==> config.mk <==
export PLATFORM = asap7
export DESIGN_NAME = iobus_timer_responder
export DESIGN_NICKNAME = d
export VERILOG_FILES = /design/src/rtl/iobus_timer_responder.sv
export SDC_FILE = /design/constraint.sdc
export NUM_CORES = 1
export LEC_CHECK = 0
export BUFFER_PORTS_ARGS = -buffer_cell BUFx2_ASAP7_75t_R
export CAP_MARGIN = 40
export CORE_MARGIN = 1.2
export CORE_UTILIZATION = 45
export CORNER = BC
export CTS_CLUSTER_DIAMETER = 30
export DETAILED_ROUTE_END_ITERATION = 10
export PLACE_DENSITY = 0.68
export SYNTH_ARGS = -nofsm -noshare
export SYNTH_HDL_FRONTEND = slang
export SYNTH_SLANG_ARGS = --single-unit
export TNS_END_PERCENT = 5
==> constraint.sdc <==
# times in ps, capacitances in fF
create_clock -name CLK -period 730 [get_ports CLK]
set_input_delay 146 -clock CLK [delete_from_list [all_inputs] [get_ports CLK]]
set_output_delay 146 -clock CLK [all_outputs]
set_load 1 [all_outputs]
==> src/rtl/iobus_timer_responder.sv <==
// IOBUS countdown timer: CTRL/LOAD/COUNT/STATUS window, prescaled tick, level interrupt on expiry.
// Reads are combinational (zero latency); writes land on the strobe edge; no backpressure, always ready.
module iobus_timer_responder #(
    parameter logic [31:0] BASE_ADDR = 32'h1100_0100,
    parameter int          PRESCALE  = 1,
    parameter int          CNT_W     = 32
) (
    input  logic        CLK,
    input  logic        RESET_N,
    input  logic [31:0] IOBUS_ADDR,
    input  logic [31:0] IOBUS_OUT,
    input  logic        IOBUS_WR,
    output logic [31:0] IOBUS_IN,
    output logic        INTR
);

    typedef enum logic [1:0] {IDLE, RUN, DONE} state_t;

    localparam logic [15:0] PRE_LAST = 16'(PRESCALE - 1);

    state_t           state, state_nxt;
    logic             auto_reload, int_en, expired;
    logic [CNT_W-1:0] load_val, count;
    logic [15:0]      pre;

    logic       hit, ctrl_wr, load_wr, status_wr;
    logic       tick, stop, start, run_tick, expire;
    logic [1:0] sel;
    logic       unused_bits;

    assign hit       = (IOBUS_ADDR[31:4] == BASE_ADDR[31:4]);
    assign sel       = IOBUS_ADDR[3:2];
    assign ctrl_wr   = IOBUS_WR && hit && (sel == 2'd0);
    assign load_wr   = IOBUS_WR && hit && (sel == 2'd1);
    assign status_wr = IOBUS_WR && hit && (sel == 2'd3);

    assign tick  = (state == RUN) && (pre == PRE_LAST);
    assign stop  = ctrl_wr && !IOBUS_OUT[0];
    assign start = ctrl_wr && IOBUS_OUT[0] && (state != RUN);
    // A stop write on a tick edge freezes COUNT; the tick is dropped.
    assign run_tick = tick && !stop;
    assign expire   = run_tick && (count == '0);

    assign unused_bits = ^{IOBUS_ADDR[1:0], IOBUS_OUT};

    always_comb begin
        state_nxt = state;
        if (stop)
            state_nxt = IDLE;
        else if (start)
            state_nxt = RUN;
        else if (expire && !auto_reload)
            state_nxt = DONE;
    end

    always_ff @(posedge CLK) begin
        if (!RESET_N) begin
            state       <= IDLE;
            auto_reload <= 1'b0;
            int_en      <= 1'b0;
            expired     <= 1'b0;
            load_val    <= '0;
            count       <= '0;
            pre         <= '0;
        end else begin
            state <= state_nxt;

            if (ctrl_wr) begin
                auto_reload <= IOBUS_OUT[1];
                int_en      <= IOBUS_OUT[2];
            end

            if (load_wr)
                load_val <= IOBUS_OUT[CNT_W-1:0];

            if (start)
                count <= load_val;
            else if (run_tick) begin
                if (count != '0)
                    count <= count - CNT_W'(1);
                else if (auto_reload)
                    count <= load_val;
            end

            // Prescaler only advances while staying in RUN; wraps on tick.
            if ((state == RUN) && (state_nxt == RUN) && !tick)
                pre <= pre + 16'd1;
            else
                pre <= '0;

            // Expiry beats a simultaneous write-1-to-clear.
            if (expire)
                expired <= 1'b1;
            else if (status_wr && IOBUS_OUT[0])
                expired <= 1'b0;
        end
    end

    always_comb begin
        IOBUS_IN = '0;
        if (hit) begin
            case (sel)
                2'd0:    IOBUS_IN[2:0]       = {int_en, auto_reload, state == RUN};
                2'd1:    IOBUS_IN[CNT_W-1:0] = load_val;
                2'd2:    IOBUS_IN[CNT_W-1:0] = count;
                default: IOBUS_IN[0]         = expired;
            endcase
        end
    end

    assign INTR = expired && int_en;

endmodule

Yosys cells after proc, flatten, opt, wreduce, memory -nomap -nowiden --
Index checks and enable logic that the tools add are counted.
Word-level totals: flip-flop bits (word level) 85, input bits 67, output and inout bits 33, logic and storage cells 57
Cells by class: $add $sub $neg 2, equal/unequal tests 7, muxes and demuxes 13, reductions and logical operators 28
Operators by type and width (number):
- $mux W32 | 5
- $pmux W29 S2 | 1
- $logic_not A32 Y1 | 1
- $reduce_bool A32 Y1 | 1
- $sub A32 B1 Y32 const B | 1
- $eq A28 B25 Y1 const B | 1
- $add A16 B1 Y16 const B | 1
- $logic_not A16 Y1 | 1
- $logic_and A1 B1 Y1 | 15
- $eq A2 B1 Y1 const B | 3
- $mux W2 | 3
- $pmux W2 S3 | 1
- $eq A2 B2 Y1 const B | 2
- $logic_not A1 Y1 | 4
- $reduce_and A2 Y1 | 2
- $reduce_bool A2 Y1 | 2
- $pmux W1 S3 | 1
- $reduce_bool A3 Y1 | 1
- $logic_not A2 Y1 | 1
- $mux W1 | 2
- $ne A2 B1 Y1 const B | 1

Logic depth before layout (Yosys ltp) --
Gate-level depths: netlist of run 1.
depth after elaboration 15, depth in mapped cells 10, depth with buffers taken out 7

Least setup slack after synthesis of run 1 --
OpenSTA, ideal clock, no wires.
path type input to output, start point input IOBUS_ADDR[2], end point output IOBUS_IN[23], data arrival time 280.6 ps, slack 303.4 ps, stages 7, buffers on the path 3, cell sequence BUFx2 -> INVx1 -> NAND2x1 -> BUFx2 -> BUFx2 -> OAI22x1 -> AND3x1
Between the ends: cells in the longest elaborated chain, start to end 3, elaborated cells on any way between the ends 4, classes of those cells eq/ne: 2; mux: 2
RTL lines:
- start: declaration | line 10 | input logic [31:0] IOBUS_ADDR,
- $eq A2 B2 Y1 / $eq A2 B1 Y1 (equally long branches) | line 102 | case (sel)
- $pmux W29 S2 (*) | line 102
- $mux W32 (*) | line 101 | if (hit) begin
- end: declaration | line 13 | output logic [31:0] IOBUS_IN,
Every way passes the cells marked *; elsewhere a longest branch is shown, timed or not.

Final worst setup path of run 1 --
start point input IOBUS_ADDR[3], end point output IOBUS_IN[14]
The elaborated chain is that of the path after synthesis.

==> flow_metrics.py, run 1 <==
metrics = {
    "global_routing": {
        "grt_overflow": 0,
        "grt_usage": 0.0849,
        "grt_max_degree": 70,
        "grt_pass1_vias": 5583,
        "grt_pass1_wl_microns": 2610,
    },
    "clocking": {
        "cts_setup_buffers": 0,
        "numCtsBuffers": 9,
        "postCtsResizedCells": 0,
        "clk_pin_slew_ps": 20,
        "cts_hold_buf": 0,
        "clock_path_buffers": 2,
        "clk_latency_ps": 49,
        "cts-root-buf": "BUFx4",
        "tritoncts": "done",
        "cts.sinks": 85,
        "htree_levels": 3,
    },
    "layout": {
        "layout-drive-gt1-share": 0.386,
        "fin_area_sq_um": 85.5,
        "num_antenna_cells": 0,
        "synthToLayoutAreaGrowth_pct": 12.9,
        "fin_util": 0.522,
        "nets": 740,
    },
    "yosys": {
        "syn_avg_cell_area_sq_um": 0.125,
        "synth_seq_cells": 85,
        "ys_seq_area_frac": 0.327,
        "synth_fp_nets": 672,
        "synth_comb_area_leader": "simple AND/OR/NAND/NOR gates",
        "synth_simple_gate_area_share": 0.309,
        "ys_warn_count": 1,
        "yosysUniqueCellTypes": 31,
        "synth_area_sq_um": 75.7,
        "yosys.area_share.adder": 0,
        "synth_xor_area_frac": 0.0127,
        "synth-compound-area-share": 0.290,
        "synth_cells": 605,
    },
    "die": {
        "num_rows": 47,
        "dieArea_sq_um": 236,
        "initial_core_util": 0.462,
        "die_x_microns": 15.4,
        "die_y_microns": 15.4,
        "pin_count": 100,
        "coreArea_sq_um": 164,
    },
    "placement": {
        "post-place-ws_ps": 244,
        "io_buffers": 97,
        "gp_congestion": 0.560,
        "dp_hpwl_microns": 1180,
        "post_dp_cell_area_sq_um": 83.3,
    },
    "drt": {
        "detail_route.first_pass.iterations": 4,
        "drt-m2-wl_microns": 651,
        "drc": 0,
        "wl_m4_microns": 125,
        "routed_wl_microns": 1650,
        "wl_m3_microns": 777,
        "drtIter0Drc": 91,
        "wl_per_cell_microns": 2.13,
        "avgViaCountPerCell": 7.57,
        "ant_nets": 0,
        "vias": 5845,
    },
    "timing": {
        "worstMarginPinSlew_ps": 190,
        "min_period_ps": 489,
        "setup_violations": 0,
        "relSlewSlack": 0.406,
        "finalSetupTns_ps": 0,
        "layout_setup_ws_ps": 241,
        "period_share": 0.669,
        "finalMaxSlewViolations": 0,
        "skew_ps": 3.17,
        "final-hold-violation-count": 0,
        "fmax_ghz": 2.05,
        "rsz0062_at_grt": "no",
    },
    "power": {
        "p_total_mw": 0.330,
        "vdd_ir_drop_max_mv": 1.46,
        "p_leak_nw": 56.2,
        "powerDensity_nw_per_um2": 3860,
    },
    "setup_path": {
        "crit_type": "primary input to primary output",
        "crit_arrival_ps": 343,
        "cpPeakStageDelay_ps": 52,
        "cp_data_required_time_ps": 584,
        "cpMaxStageDelayCell": "BUFx3",
        "crit_chain": "BUFx2, INVx1, NAND2x1, BUFx3, OAI22x1, AND3x1, BUFx2",
        "path_buf_inv": 4,
        "path_max_fanout": 25,
        "crit_top_cell": "BUFx2",
        "cp-end-kind": "primary output",
        "cp-start-kind": "primary input",
        "cpLargestDelayFamily": "buffers and inverters",
    },
    "run": {
        "cap_violations": 0,
    },
    "run_status": {
        "outcome": "completed",
    },
    "min_path": {
        "hold_class": "flop to flop",
    },
}
cells in the mapped netlist, drive strengths merged:
cell    instances  area (sq um)
OR3            11         0.991
AOI211          1         0.175
OA211          40          4.67
AOI21          25          2.92
OR4            12          1.22
BUF            45          3.37
AND4           16          1.63
OA31            2         0.437
INV            29          1.27
OA21           45          4.59
DFFHQN         85          24.8
XOR2            6         0.962
OR5             4         0.467
OAI21           8         0.933
NOR3            2         0.321
NAND3           3         0.481
AND2           28          2.57
AO31            1         0.233
AND5            7         0.816
AO33            4         0.583
AND3           72          6.30
OAI22          32          4.67
NOR2           30          2.62
AO32            4         0.467
NAND2          54          4.84
AO21           26          2.27
OR2            13          1.14
logic make-up (layout without fill, tap and decap cells):
group / Yosys count / in the layout
AO/OA/AOI/OAI: 188 / 188
AND/OR/NAND/NOR: 252 / 252
flip-flops: 85 / 85
buffers and inverters: 74 / 147
XOR/XNOR: 6 / 6
through the flow:
step           hold slack, ps  instances
2_1_floorplan            45.9        605
3_3_place_gp             46.9        752
3_5_place_dp             47.8        756
4_1_cts                  48.1        772
5_1_grt                  50.1        772
6_report                 48.3        772
report_power, final:
| part | internal (mW) | switching, mW | leakage [nW] |
|---|---|---|---|
| registers | 0.174 | 0.000000000143 | 14.0 |
| logic | 0.00865 | 0.0112 | 40.3 |
| clock network | 0.0704 | 0.0652 | 1.84 |
worst reg2reg max path, stage delays in order (launching register included):
cell,delay [ps]
DFFHQNx1,51
AND5x1,41
AND3x1,42
AND5x1,41
OR3x2,25
NAND2x2,45
OA211x2,90
OA21x2,18
state kept, by name, indices dropped and copies added (netlist names):
register,cells
int_en,1
auto_reload,1
pre,16
count,32
state,2
expired,1
load_val,32
layout make-up:
type | instances | area (sq um)
fillers | 876 | 78.3
flip-flops and latches | 85 | 24.8
inverters | 29 | 1.27
multi-input cells | 446 | 46.3
clock inverters | 4 | 0.292
repair buffers | 102 | 8.21
well taps | 94 | 2.74
clock buffers | 12 | 1.87
path summary, 6_finish.rpt:
| kind | from | endpoint | slack, ps | cells past startpoint |
|---|---|---|---|---|
| max reg2reg | count[3] | count[28] | 377 | 7 |
| min reg2reg | pre[6] | pre[6] | 48 | 2 |
| max | IOBUS_ADDR[3] | IOBUS_IN[14] | 241 | 7 |
| min | pre[6] | pre[6] | 48 | 2 |
cells in the final DEF, fill, tap and decap left out, drive strengths merged, types with 4 or more instances in the layout:
master,count
BUF,114
DFFHQN,85
AND3,72
NAND2,54
OA21,45
OA211,40
INV,33
OAI22,32
NOR2,30
AND2,28
AO21,26
AOI21,25
AND4,16
OR2,13
OR4,12
OR3,11
OAI21,8
AND5,7
XOR2,6
OR5,4
AO33,4
AO32,4
metal layers:
| metal | vias up | GRT usage | part of all wire |
|---|---|---|---|
| M7 | - | 0 | 0 |
| M6 | 0 | 0 | 0 |
| M5 | 0 | 0.0322 | 0.056 |
| M4 | 74 | 0.0282 | 0.076 |
| M3 | 306 | 0.166 | 0.47 |
| M2 | 3124 | 0.188 | 0.40 |
| M1 | 2341 | - | - |
Note: power is estimated with default switching activity, not from simulation.
==> run 2: changes to the inputs <==
PLACE_DENSITY = 0.7   (was 0.68)
clock period = 400 ps   (was 730 ps; I/O delays follow)
==> run 2 against run 1 <==
Core utilization increased by 0.20 points. Non-clock buffer count up 8. Count of clock-buffer cells in the layout increased by 1.
==> flow_metrics.py, run 2 (synthesis gave the netlist of run 1 again) <==
metrics = {
    "timing": {
        "skew_ps": 4.07,
        "final-hold-violation-count": 0,
        "worstMarginPinSlew_ps": 109,
        "relSlewSlack": 0.659,
        "setup_violations": 0,
        "fmax_ghz": 2.90,
        "hold_ws_ps": 48.0,
        "finalSetupTns_ps": 0,
        "min_period_ps": 344,
        "period_share": 0.861,
        "rsz0062_at_grt": "no",
        "finalMaxSlewViolations": 0,
        "layout_setup_ws_ps": 55.6,
    },
    "setup_path": {
        "cpLargestDelayFamily": "simple AND/OR/NAND/NOR gates",
        "crit_chain": "BUFx2, OR4x1, OR5x1, NOR3x1, BUFx3, AND3x1, BUFx2",
        "reg2reg_depth": 8,
        "crit_top_cell": "BUFx2",
        "r2r-start": "count[3]",
        "cp-start-kind": "primary input",
        "startpoint": "IOBUS_ADDR[15]",
        "cpPeakStageDelay_ps": 39,
        "path_buf_inv": 3,
        "crit_arrival_ps": 264,
        "path_max_fanout": 18,
        "crit_cells": 7,
        "crit_type": "primary input to primary output",
        "cpMaxStageDelayCell": "OR5x1",
        "cp-end-kind": "primary output",
        "cp_data_required_time_ps": 320,
    },
    "drt": {
        "ant_nets": 0,
        "wl_per_cell_microns": 2.11,
        "wl_m3_microns": 799,
        "drtIter0Drc": 207,
        "avgViaCountPerCell": 7.59,
        "wl_m4_microns": 114,
        "routed_wl_microns": 1650,
        "drc": 0,
        "detail_route.first_pass.iterations": 3,
        "drt-m2-wl_microns": 652,
        "vias": 5924,
    },
    "layout": {
        "fillerInstances": 889,
        "final_common_cell": "BUFx2",
        "fin_area_sq_um": 85.8,
        "synthToLayoutAreaGrowth_pct": 13.3,
        "nets": 748,
        "layout-drive-gt1-share": 0.394,
        "reg_top3": "count x32, load_val x32, pre x16",
        "final_cell_mix": "97 x BUFx2, 85 x DFFHQNx1, 72 x AND3x1, 52 x NAND2x1, 45 x OA21x2",
        "num_antenna_cells": 0,
    },
    "die": {
        "coreArea_sq_um": 164,
        "die_x_microns": 15.4,
        "die_y_microns": 15.4,
        "pin_count": 100,
        "dieArea_sq_um": 236,
        "num_rows": 47,
        "initial_core_util": 0.462,
    },
    "placement": {
        "dp_hpwl_microns": 1210,
        "post_dp_cell_area_sq_um": 83.7,
        "gp_congestion": 0.573,
        "io_buffers": 97,
        "post-place-ws_ps": 57.7,
    },
    "clocking": {
        "clock_path_buffers": 2,
        "numCtsBuffers": 9,
        "clk_latency_ps": 49,
        "htree_levels": 3,
        "postCtsResizedCells": 0,
        "cts_hold_buf": 0,
        "tritoncts": "done",
        "cts_setup_buffers": 0,
        "cts.sinks": 85,
        "clk_pin_slew_ps": 22,
        "cts-root-buf": "BUFx4",
    },
    "global_routing": {
        "grt_usage": 0.0861,
        "grt_max_degree": 41,
        "grt_pass1_wl_microns": 2640,
        "grt_pass1_vias": 5620,
        "grt_overflow": 0,
    },
    "power": {
        "vdd_ir_drop_max_mv": 2.85,
        "p_total_mw": 0.594,
        "powerDensity_nw_per_um2": 6920,
        "p_leak_nw": 56.2,
    },
    "min_path": {
        "hold_class": "primary input to flop",
        "hold_start": "IOBUS_OUT[9]",
        "whs_path_depth": 2,
    },
    "run": {
        "cap_violations": 0,
    },
    "run_status": {
        "outcome": "completed",
    },
}
run 2: cell types whose count changed in the layout (fill, tap and decap cells not counted), sizes merged:
cell  previous run  this run
BUF            114       123
INV             33        32
run 2: metal layers:
metal | vias up | track usage | part of all wire
M1 | 2357 | - | -
M2 | 3176 | 0.195 | 0.40
M3 | 314 | 0.169 | 0.48
M4 | 77 | 0.0249 | 0.069
M5 | 0 | 0.0306 | 0.050
M6 | 0 | 0 | 0
M7 | - | 0 | 0
run 2: power breakdown:
part | switching [mW] | total, mW | internal (mW)
registers | 0.000000000261 | 0.318 | 0.318
clock network | 0.118 | 0.239 | 0.121
logic | 0.0205 | 0.0368 | 0.0162
run 2: worst paths after layout:
check	slack [ps]	to
setup / recovery	56	IOBUS_IN[15]
hold reg to reg	48	pre[10]
hold / removal	48	load_val[9]
setup reg to reg	93	count[28]
run 2: layout make-up:
| cell class | instances | area [sq um] | share of cell area |
|---|---|---|---|
| clock buffer | 13 | 1.82 | 0.0212 |
| sequential | 85 | 24.8 | 0.289 |
| inverter | 29 | 1.27 | 0.0148 |
| multi-input combinational | 446 | 46.3 | 0.540 |
| clock inverter | 3 | 0.262 | 0.00306 |
| timing repair buffer | 110 | 8.62 | 0.100 |
| tap | 94 | 2.74 | 0.0319 |
run 2: through the flow:
stage,std cells,util
floorplan,605,-
global placement,764,0.511
detailed placement,764,0.511
CTS,780,0.524
global route,780,0.524
finish,780,0.524
==> run 3: changes to the inputs <==
MAX_ROUTING_LAYER = M5   (was default)
==> run 3 against run 2 <==
Global-route usage grew 2.8 points. Die area is the same. Largest power group unchanged. Critical path type unchanged. Via count grew 1.1%. Sequential power is essentially flat. Highest routed layer unchanged. Clock power shrank 13%. Fmax hardly changed.
==> flow_metrics.py, run 3 (synthesis gave the netlist of run 1 again) <==
metrics = {
    "setup_path": {
        "cp_data_required_time_ps": 320,
        "r2r-start": "count[3]",
        "path_max_fanout": 18,
        "cpPeakStageDelay_ps": 38,
        "path_buf_inv": 3,
        "cp-end-kind": "primary output",
        "cpLargestDelayFamily": "simple AND/OR/NAND/NOR gates",
        "startpoint": "IOBUS_ADDR[15]",
        "r2r_end": "count[24]",
        "cp-start-kind": "primary input",
        "reg2reg_depth": 8,
        "crit_chain": "BUFx2, OR4x1, OR5x1, NOR3x1, BUFx3, AND3x1, BUFx2",
        "cpMaxStageDelayCell": "OR5x1",
        "crit_top_cell": "BUFx2",
        "r2r_setup_slack_ps": 90,
        "crit_arrival_ps": 264,
        "crit_type": "primary input to primary output",
    },
    "drt": {
        "avgViaCountPerCell": 7.69,
        "vias": 5991,
        "wl_per_cell_microns": 2.14,
        "detail_route.first_pass.iterations": 4,
        "wl_m4_microns": 118,
        "drt-m2-wl_microns": 659,
        "drc": 0,
        "wl_m3_microns": 802,
        "highest-signal-layer": "M5",
        "ant_nets": 0,
        "routed_wl_microns": 1670,
        "drtIter0Drc": 153,
    },
    "layout": {
        "nets": 748,
        "synthToLayoutAreaGrowth_pct": 12.8,
        "fin_util": 0.522,
        "reg_top3": "count x32, load_val x32, pre x16",
        "num_antenna_cells": 0,
        "layout-drive-gt1-share": 0.393,
        "final_cell_mix": "100 x BUFx2, 85 x DFFHQNx1, 72 x AND3x1, 52 x NAND2x1, 45 x OA21x2",
        "fillerInstances": 869,
        "fin_area_sq_um": 85.5,
        "seq_area_sq_um": 24.8,
        "final_common_cell": "BUFx2",
        "multiInputGateArea_sq_um": 46.3,
    },
    "clocking": {
        "postCtsResizedCells": 0,
        "clk_latency_ps": 48,
        "cts_hold_buf": 0,
        "numCtsBuffers": 9,
        "cts-root-buf": "BUFx4",
        "clock_path_buffers": 2,
        "cts_setup_buffers": 0,
        "clk_pin_slew_ps": 18,
        "tritoncts": "done",
        "cts.sinks": 85,
        "htree_levels": 3,
    },
    "timing": {
        "setup_violations": 0,
        "relSlewSlack": 0.668,
        "skew_ps": 3.20,
        "finalMaxSlewViolations": 0,
        "min_period_ps": 344,
        "worstMarginPinSlew_ps": 106,
        "finalSetupTns_ps": 0,
        "rsz0062_at_grt": "no",
        "period_share": 0.861,
        "final-hold-violation-count": 0,
        "fmax_ghz": 2.90,
    },
    "min_path": {
        "holdPathEnd": "pre[3]",
        "hold_class": "flop to flop",
        "hold_start": "pre[3]",
        "whs_path_depth": 2,
    },
    "power": {
        "p_leak_nw": 55.9,
        "vdd_ir_drop_max_mv": 2.76,
        "powerDensity_nw_per_um2": 6610,
    },
    "placement": {
        "dp_hpwl_microns": 1230,
        "io_buffers": 97,
        "gp_congestion": 0.616,
        "post_dp_cell_area_sq_um": 83.7,
    },
    "die": {
        "die_y_microns": 15.4,
        "die_x_microns": 15.4,
        "num_rows": 47,
        "pin_count": 100,
        "initial_core_util": 0.462,
        "coreArea_sq_um": 164,
        "dieArea_sq_um": 236,
    },
    "run_status": {
        "outcome": "completed",
    },
    "global_routing": {
        "grt_overflow": 0,
        "grt_usage": 0.114,
        "grt_max_degree": 39,
        "grt_pass1_vias": 5643,
        "grt_pass1_wl_microns": 2690,
    },
    "run": {
        "cap_violations": 0,
    },
}
-- run 3: cell count changes in the layout (fill, tap and decap cells not counted) --
cell,previous run,this run
BUFx2,97,100
INVx3,2,0
INVx6,1,0
BUFx4f,2,1
BUFx12,1,2
BUFx24,1,0
-- run 3: through the flow --
stage	hold WS [ps]	instances	total power [mW]	worst slack, ps
finish	48.2	779	0.565	55.6
global route	46.1	779	0.579	51.5
CTS	48.2	779	0.568	57.6
detailed placement	47.6	764	0.368	57.2
global placement	47.1	764	0.367	59.9
floorplan	45.9	605	0.350	104
-- run 3: tightest hold or removal path, cell delays in order (launching register included) --
cell      delay, ps
DFFHQNx1         42
NAND2x1           7
AND3x1           12
-- run 3: worst max-delay path by stage --
stage	end	slack [ps]	depth (start not counted)
3_5_place_dp	IOBUS_IN[17]	57	7
5_1_grt	IOBUS_IN[17]	52	7
4_1_cts	IOBUS_IN[17]	58	7
2_1_floorplan	load_val[30]	104	9
3_3_place_gp	IOBUS_IN[17]	60	7
6_report	IOBUS_IN[13]	56	7
-- run 3: metal layers --
metal / GRT usage / vias up
M1: - / 2356
M2: 0.202 / 3211
M3: 0.171 / 344
M4: 0.0195 / 80
M5: 0.0340 / 0
M6: - / 0
M7: - / -
-- run 3: area by class of cell --
class,count,share of cell area
well taps,94,0.0321
repair buffers,110,0.101
clock buffers,15,0.0201
inverters,29,0.0148
multi-input cells,446,0.542
flip-flops and latches,85,0.290
-- run 3: power breakdown --
group / switching (mW) / internal [mW]
registers: 0.000000000261 / 0.319
clock network: 0.106 / 0.103
logic: 0.0206 / 0.0162
total: 0.127 / 0.438
